--- src/rtl/nes_pad_reader.sv ---
// -----------------------------------------------------------------------------
// nes_pad_reader
//
// Polls an NES controller over its latch / pulse / data serial protocol and
// presents the eight buttons to the Tetris game logic as a stable active-high
// vector, together with one-cycle "newly pressed" pulses.
//
// Build option:
//   NES_DEBOUNCE_EN  when defined, a frame's byte is only accepted once two
//                    consecutive frames read the same raw value. This adds one
//                    frame of latency to every change. When undefined, every
//                    completed frame updates the outputs directly.
//
// Parameters:
//   TICK_DIV  clk cycles per protocol tick (min 4)
//   POLL_DIV  clk cycles between latch starts (must exceed 17*TICK_DIV+4)
//
// Ports:
//   clk         system clock
//   hard_reset  asynchronous active-low reset
//   nes_in      serial data from the controller, low = pressed, async to clk
//   nes_latch   latch strobe to the controller, active-high
//   nes_pulse   shift clock to the controller, active-high
//   buttons     [7]A [6]B [5]Select [4]Start [3]Up [2]Down [1]Left [0]Right,
//               1 = pressed
//   btn_valid   one-cycle pulse when a frame completes
//   btn_press   rising-edge pulses per button, non-zero only with btn_valid
//   state_dbg   current FSM state encoding, for observation only
//
// Handshake: btn_valid is a one-cycle strobe with no ready; btn_press is
// qualified by btn_valid and buttons is stable between strobes.
//
// Frame shape (ticks): LATCH 2, GAP 1, then 7 x (HIGH 1, LOW 1) = 17 ticks,
// followed by a single DONE cycle. Bit 0 (A) is sampled at the end of GAP,
// bits 1..7 at the end of each LOW.
// -----------------------------------------------------------------------------
module nes_pad_reader #(
  parameter int TICK_DIV = 150,
  parameter int POLL_DIV = 416667
) (
  input  logic       clk,
  input  logic       hard_reset,
  input  logic       nes_in,
  output logic       nes_latch,
  output logic       nes_pulse,
  output logic [7:0] buttons,
  output logic       btn_valid,
  output logic [7:0] btn_press,
  output logic [2:0] state_dbg
);

  // Counter widths: $clog2(N) bits are enough to hold 0..N-1.
  localparam int TW = (TICK_DIV > 2) ? $clog2(TICK_DIV) : 1;
  localparam int PW = (POLL_DIV > 2) ? $clog2(POLL_DIV) : 1;

  localparam logic [TW-1:0] TICK_LAST = TW'(TICK_DIV - 1);
  localparam logic [PW-1:0] POLL_LAST = PW'(POLL_DIV - 1);

  // FSM encoding
  localparam logic [2:0] ST_IDLE  = 3'd0;
  localparam logic [2:0] ST_LATCH = 3'd1;
  localparam logic [2:0] ST_GAP   = 3'd2;
  localparam logic [2:0] ST_HIGH  = 3'd3;
  localparam logic [2:0] ST_LOW   = 3'd4;
  localparam logic [2:0] ST_DONE  = 3'd5;

  logic [2:0]    state;
  logic [TW-1:0] tick_cnt;
  logic [PW-1:0] poll_cnt;
  logic [2:0]    bit_cnt;     // number of bits already captured this frame
  logic          latch_half;  // 0 = first latch tick, 1 = second latch tick
  logic [7:0]    raw;         // active-low bits, A shifted in first
  logic          sync_1;
  logic          sync_2;

  logic          tick_end;
  logic          poll_end;
  logic [7:0]    new_btn;

  assign tick_end = (tick_cnt == TICK_LAST);
  assign poll_end = (poll_cnt == POLL_LAST);
  assign new_btn  = ~raw;

  // Strobes are decoded straight from the state register so that an
  // asynchronous reset drops them in the same instant.
  assign nes_latch = (state == ST_LATCH);
  assign nes_pulse = (state == ST_HIGH);
  assign state_dbg = state;

  // ---------------------------------------------------------------------------
  // Input synchroniser. Resets to 1 (the idle / released level of the line).
  // ---------------------------------------------------------------------------
  always_ff @(posedge clk or negedge hard_reset) begin
    if (!hard_reset) begin
      sync_1 <= 1'b1;
      sync_2 <= 1'b1;
    end else begin
      sync_1 <= nes_in;
      sync_2 <= sync_1;
    end
  end

  // ---------------------------------------------------------------------------
  // Free-running poll counter. It keeps running during a frame; a wrap that
  // lands outside IDLE is simply not acted upon.
  // ---------------------------------------------------------------------------
  always_ff @(posedge clk or negedge hard_reset) begin
    if (!hard_reset) begin
      poll_cnt <= '0;
    end else if (poll_end) begin
      poll_cnt <= '0;
    end else begin
      poll_cnt <= poll_cnt + 1'b1;
    end
  end

  // ---------------------------------------------------------------------------
  // Protocol FSM, tick counter and deserialiser.
  // ---------------------------------------------------------------------------
  always_ff @(posedge clk or negedge hard_reset) begin
    if (!hard_reset) begin
      state      <= ST_IDLE;
      tick_cnt   <= '0;
      bit_cnt    <= 3'd0;
      latch_half <= 1'b0;
      raw        <= 8'hFF;
    end else begin
      case (state)
        ST_IDLE: begin
          tick_cnt   <= '0;
          bit_cnt    <= 3'd0;
          latch_half <= 1'b0;
          if (poll_end) begin
            state <= ST_LATCH;
          end
        end

        ST_LATCH: begin
          if (tick_end) begin
            tick_cnt <= '0;
            if (latch_half) begin
              latch_half <= 1'b0;
              state      <= ST_GAP;
            end else begin
              latch_half <= 1'b1;
            end
          end else begin
            tick_cnt <= tick_cnt + 1'b1;
          end
        end

        ST_GAP: begin
          if (tick_end) begin
            // The controller presents A right after the latch falls.
            tick_cnt <= '0;
            raw      <= {raw[6:0], sync_2};
            bit_cnt  <= 3'd1;
            state    <= ST_HIGH;
          end else begin
            tick_cnt <= tick_cnt + 1'b1;
          end
        end

        ST_HIGH: begin
          if (tick_end) begin
            tick_cnt <= '0;
            state    <= ST_LOW;
          end else begin
            tick_cnt <= tick_cnt + 1'b1;
          end
        end

        ST_LOW: begin
          if (tick_end) begin
            tick_cnt <= '0;
            raw      <= {raw[6:0], sync_2};
            if (bit_cnt == 3'd7) begin
              // That was bit 7 (Right): the byte is complete.
              bit_cnt <= 3'd0;
              state   <= ST_DONE;
            end else begin
              bit_cnt <= bit_cnt + 3'd1;
              state   <= ST_HIGH;
            end
          end else begin
            tick_cnt <= tick_cnt + 1'b1;
          end
        end

        ST_DONE: begin
          tick_cnt <= '0;
          state    <= ST_IDLE;
        end

        default: begin
          tick_cnt   <= '0;
          bit_cnt    <= 3'd0;
          latch_half <= 1'b0;
          state      <= ST_IDLE;
        end
      endcase
    end
  end

  // ---------------------------------------------------------------------------
  // Output registers, updated on the DONE cycle so that btn_valid and
  // btn_press are high for exactly the cycle after DONE.
  // ---------------------------------------------------------------------------
`ifdef NES_DEBOUNCE_EN
  logic [7:0] prev_raw;  // raw byte of the previous completed frame

  always_ff @(posedge clk or negedge hard_reset) begin
    if (!hard_reset) begin
      buttons   <= 8'h00;
      btn_press <= 8'h00;
      btn_valid <= 1'b0;
      prev_raw  <= 8'hFF;
    end else begin
      btn_valid <= 1'b0;
      btn_press <= 8'h00;
      if (state == ST_DONE) begin
        btn_valid <= 1'b1;
        prev_raw  <= raw;
        // Only a byte seen twice in a row is trusted.
        if (raw == prev_raw) begin
          btn_press <= new_btn & ~buttons;
          buttons   <= new_btn;
        end
      end
    end
  end
`else
  always_ff @(posedge clk or negedge hard_reset) begin
    if (!hard_reset) begin
      buttons   <= 8'h00;
      btn_press <= 8'h00;
      btn_valid <= 1'b0;
    end else begin
      btn_valid <= 1'b0;
      btn_press <= 8'h00;
      if (state == ST_DONE) begin
        btn_valid <= 1'b1;
        // Releases produce no pulse: only 0 -> 1 transitions are reported.
        btn_press <= new_btn & ~buttons;
        buttons   <= new_btn;
      end
    end
  end
`endif

endmodule
--- config.mk ---
export PLATFORM = ihp-sg13g2
export DESIGN_NAME = nes_pad_reader
export DESIGN_NICKNAME = d
export VERILOG_FILES = /design/src/rtl/nes_pad_reader.sv
export SDC_FILE = /design/constraint.sdc
export NUM_CORES = 1
export LEC_CHECK = 0
export BUFFER_PORTS_ARGS = -buffer_cell sg13g2_buf_2
export CAP_MARGIN = 0
export CORE_ASPECT_RATIO = 0.75
export CORE_MARGIN = 22
export CORE_UTILIZATION = 47
export DETAILED_ROUTE_END_ITERATION = 12
export GPL_TIMING_DRIVEN = 0
export PLACE_DENSITY = 0.8
export SLEW_MARGIN = 20
export SYNTH_ARGS = -nofsm -noshare
export SYNTH_HDL_FRONTEND = slang
export SYNTH_SLANG_ARGS = --single-unit
--- constraint.sdc ---
create_clock -name clk -period 1 [get_ports clk]
set_input_delay 0.05 -clock clk [delete_from_list [all_inputs] [get_ports clk]]
set_output_delay 0.05 -clock clk [all_outputs]
set_load 0.01 [all_outputs]
==> metrics.log, run 1 <==
[metrics] result of the run: finished, violations left
[metrics] failing checks: fanout limit, setup timing
[metrics] Max H-tree Level: 4
[metrics] DP Wirelength: just over 6 mm
[metrics] Final min period: about 1.2 ns
[metrics] area of the mapped netlist: around 0.005 mm^2
[metrics] global-route wire length before repair: about 15 mm
[metrics] Final TNS setup: -2.76 ns
[metrics] clock buffer count from CTS: 17
[metrics] Syn Area/Cell: 18.4 um^2
[metrics] final weighted congestion in routability-driven placement: 0.470
[metrics] number of warnings reported in the yosys synthesis log: 1
[metrics] most frequent cells after synthesis: dfrbpq_1 (61), nand2_1 (29), o21ai_1 (27), nor2_1 (26), inv_1 (16)
[metrics] Post-Syn Nets: between 200 and 300
[metrics] kind of launch point of the worst setup path: register
[metrics] peak fanout along the critical path: 4
[metrics] antenna cell count: 0
[metrics] Iteration-0 DRC Markers: about 220
[metrics] number of pins with negative max-slew slack in the final report: 0
[metrics] post-synth cell types: 30
[metrics] Taps Inserted: 0
[metrics] critical path class: reg2reg
[metrics] number of ports placed on the die boundary: 25
[metrics] CP dominant cell by count: nand3_1
[metrics] clock latency of the later-clocked register in the worst-skew pair: about 0.33 ns
[metrics] cell with the most instances after synthesis: dfrbpq_1
[metrics] Cells after Synth: 271
[metrics] vias after detailed routing: ~2500
[metrics] slowest cell on the critical path: dfrbpq_2
[metrics] setup repair after global routing missed its margin: true
[metrics] sequential cell area fraction in the yosys report: 0.600
[metrics] main flop type after synthesis: dfrbpq_1
[metrics] slew margin rel.: 0.901
[metrics] pin count of the biggest net entering global routing: 17
[metrics] power density over the cells: between 700 and 800 mW/mm^2
[metrics] leading area contributor after synthesis: dfrbpq_1
[metrics] worst-case setup slack after placement: -0.541 ns
[metrics] Port-buffer cells: 24
[metrics] wl on Metal2: roughly 6.2 mm
[metrics] transition time at the pin with the least slew margin: around 0.25 ns
[metrics] flip-flop and latch count after synthesis: 61
[metrics] nets: 400
[metrics] Max VDD drop: 9.75 mV
[metrics] final routed wirelength across all metal layers: ~11 mm
[metrics] GRT Util Overall: 0.0635
[metrics] die span in x: 163 um
[metrics] leakage power: ~270 nW
[metrics] Yosys top cell area share: 0.600
[metrics] core outline area: roughly 0.010 mm^2
[metrics] full die area: 0.0217 mm^2
[metrics] detailed-route wire length per cell: approximately 26 um
[metrics] class of the tightest hold or removal check: in2async
[metrics] clock sink count: 61
[metrics] height of the die: between 100 and 150 um
[metrics] Residual DRC: 0
[metrics] CP Capture Type: register
[metrics] required time at the endpoint of the critical path: 1.21 ns
[metrics] Crit path arrival time: 1.37 ns
[metrics] Max-cap violations: 0
[metrics] main area contributors after synthesis: dfrbpq_1 (60%), o21ai_1 (4.9%), nand2_1 (4.2%)
[metrics] max-fanout violation count: 1
[metrics] initial core utilization: 0.483
[metrics] root buffer selected by CTS: buf_4
[metrics] sum of overflow across all layers after global routing: 0
[metrics] number of nets with antenna violations after detailed routing: 0
[metrics] Metal4 routed wirelength: 547 um
[metrics] Final Worst Setup Slack: -0.156 ns
[metrics] Worst path max stage delay: 0.20 ns
[metrics] via count of the first global-routing pass: about 2400
[metrics] first-pass iteration count of the detailed router: 4
[metrics] clock input transition at the sequential cells of the worst setup and hold paths: 0.03 ns
[metrics] fraction of final layout cells with drive strength greater than 1: 0.337
[metrics] Reg2Reg Depth: 8
[metrics] list of cells traversed by the critical path: nor2b_2 > nand4_1 > buf_2 > buf_8 > o21ai_1 > buf_1 > nand3_1 > nand3_1
[metrics] peak clock frequency supported by timing: 0.865 GHz
[metrics] vias per cell: just over 6
[metrics] WL Metal3: approximately 4 mm
[metrics] portion of the clock cycle consumed by the worst path in the final layout: 1.16
[metrics] standard-cell rows: 23
[metrics] largest buffer count on any clock path: 2
[metrics] final-layout fill cell count: 450
[metrics] synth-to-layout area growth: 38.6%
[metrics] clock skew after layout: 0.00772 ns
[metrics] count of endpoints failing hold in the final timing report: 0
[metrics] number of antenna violations at the first check in global routing: 0
[metrics] number of failing setup endpoints in the final timing report: 35
[metrics] CTS tree: built
per-layer routing:
layer,vias up,share of wire,GRT usage
Metal1,1224,-,-
Metal2,1180,0.58,0.172
Metal3,105,0.37,0.0918
Metal4,2,0.051,0
Metal5,-,0.0028,0
critical path, delay by kind of cell (launching register included):
kind,cells,cell delay [ns]
flops,1,0.20
simple gates,4,0.37
buf+inv,3,0.30
compound gates,1,0.16
cell families (layout without fill, tap and decap cells):
kind of cell           Yosys count  count (layout)  synth area share
AND/OR/NAND/NOR                122             122             0.219
AO/OA/AOI/OAI                   40              40            0.0776
XOR/XNOR                        24              24            0.0700
buffers and inverters           24             163            0.0328
flip-flops                      61              61             0.600
through the flow:
step	hold slack (ns)	total power (W)	utilization	instance area [um^2]	cells
2_1_floorplan	0.101	0.00332	-	4990	271
3_3_place_gp	0.161	0.00335	0.505	5210	295
3_5_place_dp	0.165	0.00336	0.518	5340	313
4_1_cts	0.0869	0.00545	0.631	6510	393
5_1_grt	0.0972	0.00553	0.669	6900	410
6_report	0.0868	0.00543	0.669	6900	410
layout by cell type, fill, tap and decap left out, drive strengths merged, types with 6 or more instances in the layout:
| cell type | count |
|---|---|
| buf | 143 |
| dfrbpq | 61 |
| nand2 | 31 |
| o21ai | 27 |
| nor2 | 27 |
| inv | 19 |
| xor2 | 14 |
| nor3 | 11 |
| xnor2 | 10 |
| nand2b | 9 |
| nand3 | 9 |
| nand4 | 9 |
| and2 | 7 |
| nor2b | 7 |
| a21oi | 6 |
registers in the layout, indices dropped and copies added (netlist names):
register / flops
bit_cnt: 3
btn_press: 8
btn_valid: 1
buttons: 8
latch_half: 1
poll_cnt: 19
raw: 8
state_dbg: 3
sync_1: 1
sync_2: 1
tick_cnt: 8
repair_timing:
action / CTS / global route
setup buffers: 48 / 19
endpoints found under the hold margin: 1 / 0
hold buffers: 1 / 0
gates resized for setup: 61 / 45
cloned: 0 / 0
pin swaps: 33 / 30
setup endpoints to repair: 57 / 46
area by class of cell:
type	instances	area [um^2]	area share
Timing Repair Buffer	108	1170	0.169
Multi-Input combinational cell	186	1980	0.287
Clock buffer	29	479	0.0695
Buffer	7	136	0.0197
Sequential cell	61	3030	0.439
Clock inverter	3	16.3	0.00237
Inverter	16	88.9	0.0129
path summary, 6_finish.rpt:
| kind | slack, ns | start | endpoint |
|---|---|---|---|
| worst min-delay path | 0.09 | hard_reset | state_dbg[0] |
| worst max register to register | -0.16 | tick_cnt[0] | state_dbg[2] |
| worst min register to register | 0.19 | sync_1 | sync_2 |
| min in group clk | 0.19 | sync_1 | sync_2 |
| worst max-delay path | -0.16 | tick_cnt[0] | state_dbg[2] |
| max in group asynchronous | 0.34 | hard_reset | raw[5] |
where the power goes:
group | internal, W | switching (W) | total, W
combinational | 0.0000101 | 0.0000354 | 0.0000455
clock | 0.00135 | 0.000745 | 0.00209
sequential | 0.00329 | 0.000000634 | 0.00329
total | 0.00464 | 0.000781 | 0.00543
(Power assumes the default switching activity.)
==> run 2, diff against run 1 <==
ABC_AREA = 1   (was not set)
PLACE_DENSITY = 0.81   (was 0.8)
==> run 2 against run 1 <==
Effect of this change: the flow still finishes with violations (fanout limit, setup timing); register-to-register slack worse by 0.15 ns; worst hold slack better by 0.096 ns; routed wire length down 19%; die area down 3.8%; sequential cell count unchanged; global-route usage down 0.89 points; core utilization down 1.2 points; count of clock-buffer cells in the layout down 1; critical path type unchanged; largest cell class unchanged; largest power group unchanged.
==> metrics.log, run 2 <==
[metrics] Final TNS setup: -2.28 ns (was -2.76 ns)
[metrics] full die area: 0.0209 mm^2 (was 0.0217 mm^2)
[metrics] Worst path max stage delay: 0.19 ns (was 0.20 ns)
[metrics] combinational cell fraction of total power: 0.008 (about the same)
[metrics] antenna cell count: 0 (unchanged)
[metrics] slew margin rel.: 0.897 (was 0.901)
[metrics] clock skew after layout: 0.00511 ns (was 0.00772 ns)
[metrics] CP Capture Type: register (unchanged)
[metrics] final weighted congestion in routability-driven placement: 0.515 (was 0.470)
[metrics] kind of launch point of the worst setup path: register (unchanged)
[metrics] synth-to-layout area growth: 33.6% (was 38.6%)
[metrics] share of power burned in the clock network: 0.381 (was 0.385)
[metrics] largest buffer count on any clock path: 2 (unchanged)
[metrics] height of the die: 131 um (was 133 um)
[metrics] Residual DRC: 0 (unchanged)
[metrics] fraction of power spent switching nets: 0.140 (was 0.144)
[metrics] flip-flop and latch count after synthesis: 61 (unchanged)
[metrics] class of the tightest hold or removal check: in2reg (was in2async)
[metrics] transition time at the pin with the least slew margin: 0.258 ns (was 0.248 ns)
[metrics] leading area contributor after synthesis: dfrbpq_1 (unchanged)
[metrics] largest register by flop count: poll_cnt (unchanged)
[metrics] clock latency of the later-clocked register in the worst-skew pair: 0.33 ns (about the same)
[metrics] detailed-route wire length per cell: 22.7 um (was 26.4 um)
[metrics] nets: 379 (was 400)
[metrics] cell with the most instances after synthesis: dfrbpq_1 (unchanged)
[metrics] leakage power: 252 nW (was 274 nW)
[metrics] first-pass iteration count of the detailed router: 4 (unchanged)
[metrics] number of nets with antenna violations after detailed routing: 0 (unchanged)
[metrics] area of the mapped netlist: 0.00471 mm^2 (was 0.00498 mm^2)
[metrics] most frequent standard cell in the layout excluding fill and tap cells: buf_1 (unchanged)
[metrics] max-fanout violation count: 1 (unchanged)
[metrics] most frequent cells after synthesis: dfrbpq_1 (61), nor2_1 (51), inv_1 (43), nand2_1 (27) (was dfrbpq_1 (61), nand2_1 (29), o21ai_1 (27), nor2_1 (26), inv_1 (16))
[metrics] count of endpoints failing hold in the final timing report: 0 (unchanged)
[metrics] clock sink count: 61 (unchanged)
[metrics] required time at the endpoint of the critical path: 1.21 ns (about the same)
[metrics] CTS tree: built (unchanged)
[metrics] sum of overflow across all layers after global routing: 0 (unchanged)
[metrics] post-synth cell types: 20 (was 30)
[metrics] Max H-tree Level: 4 (unchanged)
[metrics] number of ports placed on the die boundary: 25 (unchanged)
[metrics] Final Worst Setup Slack: -0.302 ns (was -0.156 ns)
[metrics] peak clock frequency supported by timing: 0.768 GHz (was 0.865 GHz)
[metrics] result of the run: finished, violations left (unchanged)
[metrics] Yosys top cell area share: 0.635 (was 0.600)
[metrics] sequential cell area fraction in the yosys report: 0.635 (was 0.600)
[metrics] global-route wire length before repair: 12.7 mm (was 15.5 mm)
[metrics] Taps Inserted: 0 (unchanged)
[metrics] total non-filler cell area in the finished layout: 0.00629 mm^2 (was 0.00690 mm^2)
[metrics] via count of the first global-routing pass: 2081 (was 2377)
[metrics] number of warnings reported in the yosys synthesis log: 1 (unchanged)
[metrics] Max VDD drop: 12.1 mV (was 9.75 mV)
[metrics] Final min period: 1.30 ns (was 1.16 ns)
[metrics] die span in x: 160 um (was 163 um)
[metrics] standard-cell rows: 22 (was 23)
[metrics] pin count of the biggest net entering global routing: 17 (unchanged)
[metrics] net load switching power: 0.000753 W (was 0.000781 W)
[metrics] setup repair after global routing missed its margin: true (unchanged)
[metrics] main flop type after synthesis: dfrbpq_1 (unchanged)
[metrics] slowest cell on the critical path: dfrbpq_2 (unchanged)
[metrics] fraction of final layout cells with drive strength greater than 1: 0.356 (was 0.337)
[metrics] highest-count cells in the layout ignoring fill and taps: buf_1 (67), dfrbpq_1 (41), inv_1 (33), nor2_1 (30), buf_2 (30) (was buf_1 (70), dfrbpq_1 (39), buf_2 (36), buf_8 (30), o21ai_1 (27))
[metrics] root buffer selected by CTS: buf_4 (unchanged)
[metrics] cell total after placement: 302 (was 313)
[metrics] Iteration-0 DRC Markers: 73 (was 217)
[metrics] vias per cell: 5.67 (was 6.12)
[metrics] worst-case setup slack after placement: -0.584 ns (was -0.541 ns)
[metrics] initial core utilization: 0.491 (was 0.483)
[metrics] GRT Util Overall: 0.0546 (was 0.0635)
[metrics] core outline area: 0.00958 mm^2 (was 0.0103 mm^2)
[metrics] Syn Area/Cell: 17.7 um^2 (was 18.4 um^2)
[metrics] clock input transition at the sequential cells of the worst setup and hold paths: 0.03 ns (about the same)
[metrics] peak fanout along the critical path: 2 (was 4)
[metrics] critical path class: reg2reg (unchanged)
[metrics] Crit path arrival time: 1.51 ns (was 1.37 ns)
[metrics] power after layout: 0.00539 W (was 0.00543 W)
[metrics] Final Instance Count excl. Fillers: 388 (was 410)
[metrics] Post-Syn Nets: 269 (was 274)
[metrics] clock buffer count from CTS: 17 (unchanged)
[metrics] Port-buffer cells: 24 (unchanged)
[metrics] number of failing setup endpoints in the final timing report: 20 (was 35)
[metrics] Max-cap violations: 0 (unchanged)
[metrics] failing checks: fanout limit, setup timing (unchanged)
[metrics] Cells after Synth: 266 (was 271)
[metrics] flip-flop count of the largest register, all copies and words added: 19 (unchanged)
[metrics] list of cells traversed by the critical path: nor2b_2 > nand4_1 > nor3_2 > nand4_1 > nor3_2 > nand3_1 > nand2_1 > nor2b_2 (was nor2b_2 > nand4_1 > buf_2 > buf_8 > o21ai_1 > buf_1 > nand3_1 > nand3_1)
[metrics] vias after detailed routing: 2200 (was 2511)
[metrics] number of antenna violations at the first check in global routing: 0 (unchanged)
[metrics] post-placement cell area: 0.00507 mm^2 (was 0.00534 mm^2)
[metrics] final-layout fill cell count: 442 (was 450)
[metrics] DP Wirelength: 5.41 mm (was 6.11 mm)
[metrics] final routed wirelength across all metal layers: 8.80 mm (was 10.8 mm)
[metrics] main area contributors after synthesis: dfrbpq_1 (63%), nor2_1 (7.9%), inv_1 (5.0%) (was dfrbpq_1 (60%), o21ai_1 (4.9%), nand2_1 (4.2%))
[metrics] portion of the clock cycle consumed by the worst path in the final layout: 1.30 (was 1.16)
[metrics] power density over the cells: 856 mW/mm^2 (was 787 mW/mm^2)
[metrics] number of pins with negative max-slew slack in the final report: 0 (unchanged)
[metrics] sequential power share: 0.611 (was 0.606)
[metrics] internal power: 0.00463 W (was 0.00464 W)
## run 2: final timing paths
kind | startpoint | slack (ns) | endpoint | depth (start not counted)
min | nes_in | 0.18 | sync_1 | 3
max | poll_cnt[2] | -0.30 | poll_cnt[18] | 8
min reg2reg | sync_1 | 0.20 | sync_2 | 0
min in group asynchronous | hard_reset | 0.21 | raw[2] | 3
max reg2reg | poll_cnt[2] | -0.30 | poll_cnt[18] | 8
max in group asynchronous | hard_reset | 0.45 | poll_cnt[0] | 4
## run 2: per-layer routing
| layer | share of wire | up-vias | routed length, um | track usage |
|---|---|---|---|---|
| Metal2 | 0.54 | 1021 | 4740 | 0.136 |
| Metal3 | 0.43 | 47 | 3770 | 0.0879 |
| Metal1 | - | 1132 | - | - |
| Metal5 | 0 | - | 0 | 0 |
| Metal4 | 0.032 | 0 | 285 | 0 |
## run 2: cells by family after synthesis
kind of cell,Yosys count,synth area share
AND/OR/NAND/NOR,122,0.214
flip-flops,61,0.635
buffers and inverters,44,0.0513
AO/OA/AOI/OAI,24,0.0470
multiplexers,9,0.0347
XOR/XNOR,6,0.0185
## run 2: what timing repair did
action                                  CTS  global route
setup buffers                            21            36
gates cloned                              0             0
hold endpoints to repair                  1             0
endpoints found under the setup margin   40            50
gates resized for setup                  41            46
pin swaps                                11            26
hold buffers                              1             0
## run 2: critical path, delay by kind of cell (launching register included)
| kind | cells | cell delay, ns |
|---|---|---|
| DFF | 1 | 0.19 |
| and+or+nand+nor | 8 | 0.98 |
## run 2: final cells by class
| class | instances | area, um^2 | area share |
|---|---|---|---|
| sequential | 61 | 3020 | 0.481 |
| multi-input combinational | 161 | 1700 | 0.271 |
| timing repair buffer | 91 | 795 | 0.126 |
| clock buffer | 28 | 472 | 0.0750 |
| inverter | 43 | 272 | 0.0433 |
| clock inverter | 3 | 16.3 | 0.00260 |
| buffer | 1 | 9.07 | 0.00144 |
## run 2: power by group through the flow
stage	registers [W]	logic, W	clock network, W
final	0.00329	0.0000451	0.00205
after global routing	0.00329	0.0000496	0.00219
after detailed placement	0.00332	0.0000434	0
after global placement	0.00332	0.0000316	0
after CTS	0.00329	0.0000459	0.00207
after floorplan	0.00332	0.000000280	0
## run 2: through the flow
step,util,hold slack [ns]
finish,0.657,0.183
global route,0.657,0.164
CTS,0.616,0.176
detailed placement,0.529,0.161
global placement,0.520,0.160
floorplan,-,0.101
==> run 3, diff against run 2 <==
CAP_MARGIN = 20   (was 0)
CORE_UTILIZATION = 52   (was 47)
PLACE_DENSITY = 0.87   (was 0.81)
==> run 3 against run 2 <==
Effect of this change: the flow still finishes with violations (fanout limit, setup timing); via count grew 6.6%; core utilization increased by 7.2 points; sequential share of layout area is 0.40 points lower; critical endpoint unchanged; worst setup slack worse by 0.24 ns; final area is 0.66% higher.
==> metrics.log, run 3 (synthesis gave the netlist of run 2 again) <==
[metrics] number of antenna violations at the first check in global routing: 0 (unchanged)
[metrics] max-fanout violation count: 1 (unchanged)
[metrics] Critical Path Source: poll_cnt[0] (was poll_cnt[2])
[metrics] flip-flop count of the largest register, all copies and words added: 19 (unchanged)
[metrics] sum of overflow across all layers after global routing: 0 (unchanged)
[metrics] worst hold start: sync_1 (was nes_in)
[metrics] first-pass iteration count of the detailed router: 4 (unchanged)
[metrics] largest register by flop count: poll_cnt (unchanged)
[metrics] portion of the clock cycle consumed by the worst path in the final layout: 1.54 (was 1.30)
[metrics] Reg2Reg Launch Point: poll_cnt[0] (was poll_cnt[2])
[metrics] pin count of the biggest net entering global routing: 17 (unchanged)
[metrics] clock input transition at the sequential cells of the worst setup and hold paths: 0.03 ns (about the same)
[metrics] kind of launch point of the worst setup path: register (unchanged)
[metrics] DP Wirelength: 5.42 mm (was 5.41 mm)
[metrics] area used by multi-input combinational logic: 0.00172 mm^2 (was 0.00170 mm^2)
[metrics] number of pins with negative max-slew slack in the final report: 0 (unchanged)
[metrics] number of ports placed on the die boundary: 25 (unchanged)
[metrics] detailed-route wire length per cell: 25.8 um (was 22.7 um)
[metrics] slew margin rel.: 0.900 (was 0.897)
[metrics] leakage power: 205 nW (was 252 nW)
[metrics] Reg2Reg Depth: 10 (was 8)
[metrics] Hold WS: 0.195 ns (was 0.183 ns)
[metrics] post-placement cell area: 0.00507 mm^2 (unchanged)
[metrics] most frequent standard cell in the layout excluding fill and tap cells: buf_1 (unchanged)
[metrics] die span in x: 154 um (was 160 um)
[metrics] peak clock frequency supported by timing: 0.651 GHz (was 0.768 GHz)
[metrics] global-route wire length before repair: 13.4 mm (was 12.7 mm)
[metrics] required time at the endpoint of the critical path: 1.21 ns (about the same)
[metrics] clock buffer count from CTS: 17 (unchanged)
[metrics] nets: 380 (was 379)
[metrics] clock sink count: 61 (unchanged)
[metrics] synth-to-layout area growth: 34.5% (was 33.6%)
[metrics] highest-count cells in the layout ignoring fill and taps: buf_1 (62), dfrbpq_1 (44), inv_1 (35), buf_2 (35), nor2_1 (30) (was buf_1 (67), dfrbpq_1 (41), inv_1 (33), nor2_1 (30), buf_2 (30))
[metrics] Final min period: 1.54 ns (was 1.30 ns)
[metrics] clock latency of the later-clocked register in the worst-skew pair: 0.33 ns (about the same)
[metrics] clock skew after layout: 0.00293 ns (was 0.00511 ns)
[metrics] Crit path arrival time: 1.75 ns (was 1.51 ns)
[metrics] full die area: 0.0195 mm^2 (was 0.0209 mm^2)
[metrics] peak fanout along the critical path: 3 (was 2)
[metrics] largest buffer count on any clock path: 2 (unchanged)
[metrics] vias per cell: 6.03 (was 5.67)
[metrics] transition time at the pin with the least slew margin: 0.252 ns (was 0.258 ns)
[metrics] class of the tightest hold or removal check: reg2reg (was in2reg)
[metrics] Iteration-0 DRC Markers: 174 (was 73)
[metrics] Storage cell area: 0.00302 mm^2 (about the same)
[metrics] Final Worst Setup Slack: -0.537 ns (was -0.302 ns)
[metrics] GRT Util Overall: 0.0618 (was 0.0546)
[metrics] final weighted congestion in routability-driven placement: 0.492 (was 0.515)
[metrics] setup repair after global routing missed its margin: true (unchanged)
[metrics] standard-cell rows: 21 (was 22)
[metrics] root buffer selected by CTS: buf_4 (unchanged)
[metrics] antenna cell count: 0 (unchanged)
[metrics] via count of the first global-routing pass: 2159 (was 2081)
[metrics] Max VDD drop: 7.06 mV (was 12.1 mV)
[metrics] Port-buffer cells: 24 (unchanged)
[metrics] CTS tree: built (unchanged)
[metrics] count of endpoints failing hold in the final timing report: 0 (unchanged)
[metrics] number of nets with antenna violations after detailed routing: 0 (unchanged)
[metrics] power density over the cells: 850 mW/mm^2 (was 856 mW/mm^2)
[metrics] vias after detailed routing: 2345 (was 2200)
[metrics] final routed wirelength across all metal layers: 10.0 mm (was 8.80 mm)
[metrics] CP Capture Type: register (unchanged)
[metrics] Taps Inserted: 0 (unchanged)
[metrics] cell total after placement: 302 (unchanged)
[metrics] Residual DRC: 0 (unchanged)
[metrics] Max-cap violations: 0 (unchanged)
[metrics] failing checks: fanout limit, setup timing (unchanged)
[metrics] result of the run: finished, violations left (unchanged)
[metrics] height of the die: 126 um (was 131 um)
[metrics] core outline area: 0.00869 mm^2 (was 0.00958 mm^2)
[metrics] Final Instance Count excl. Fillers: 389 (was 388)
[metrics] Cells on Worst Hold Path: 0 (was 3)
[metrics] Max H-tree Level: 4 (unchanged)
[metrics] fraction of final layout cells with drive strength greater than 1: 0.365 (was 0.356)
[metrics] number of failing setup endpoints in the final timing report: 25 (was 20)
[metrics] Final TNS setup: -4.35 ns (was -2.28 ns)
[metrics] total non-filler cell area in the finished layout: 0.00633 mm^2 (was 0.00629 mm^2)
[metrics] final-layout fill cell count: 323 (was 442)
[metrics] initial core utilization: 0.542 (was 0.491)
[metrics] critical path class: reg2reg (unchanged)
## run 3: cell types whose count changed in the layout (fill, tap and decap cells not counted), sizes merged
cell  change
buf       +1
## run 3: metrics by stage
| step | util | setup slack (ns) | total power (W) |
|---|---|---|---|
| 6_report | 0.729 | -0.537 | 0.00539 |
| 2_1_floorplan | - | -0.347 | 0.00332 |
| 3_5_place_dp | 0.583 | -0.622 | 0.00336 |
| 3_3_place_gp | 0.573 | -0.523 | 0.00335 |
| 4_1_cts | 0.684 | -0.395 | 0.00540 |
| 5_1_grt | 0.729 | -0.582 | 0.00552 |
## run 3: final cells by class
cell class,instances,share of cell area
plain buffers,1,0.00372
clock buffers,28,0.0745
clock inverters,3,0.00258
inverters,43,0.0418
multi-input cells,161,0.271
flip-flops and latches,61,0.477
repair buffers,92,0.130
## run 3: what timing repair did
item | 4_1_cts | 5_1_grt
resized for setup | 45 | 44
gates cloned | 0 | 0
hold buffers | 1 | 0
hold endpoints to repair | 1 | 0
endpoints found under the setup margin | 40 | 56
pin swaps | 18 | 31
setup buffers | 32 | 31
## run 3: worst paths after layout
kind / endpoint / slack, ns
worst max-delay path: poll_cnt[18] / -0.54
worst min-delay path: sync_2 / 0.20
worst max register to register: poll_cnt[18] / -0.54
worst min register to register: sync_2 / 0.20
max in group asynchronous: poll_cnt[10] / 0.61
min in group asynchronous: tick_cnt[1] / 0.23
## run 3: report_power, final
| group | switching, W | internal (W) |
|---|---|---|
| Sequential | 0.000000401 | 0.00329 |
| Clock | 0.000716 | 0.00133 |
| Combinational | 0.0000365 | 0.0000107 |
| Total | 0.000753 | 0.00463 |
## run 3: layer usage
metal | global-route usage | up-vias | routed length, um
Metal2 | 0.160 | 1092 | 5550
Metal3 | 0.0953 | 106 | 3810
Metal4 | 0 | 0 | 671
Metal5 | 0 | - | 0
Metal1 | - | 1147 | -
## run 3: worst max-delay path, stage by stage (launching register included)
cell and delay, ns:
dfrbpq_2 0.19, nand2_2 0.06, nor2b_2 0.07, nand4_1 0.21
nor3_2 0.13, nand4_1 0.18, nor3_2 0.19, buf_2 0.15
nand4_1 0.15, nand2_2 0.07, nor2b_2 0.03
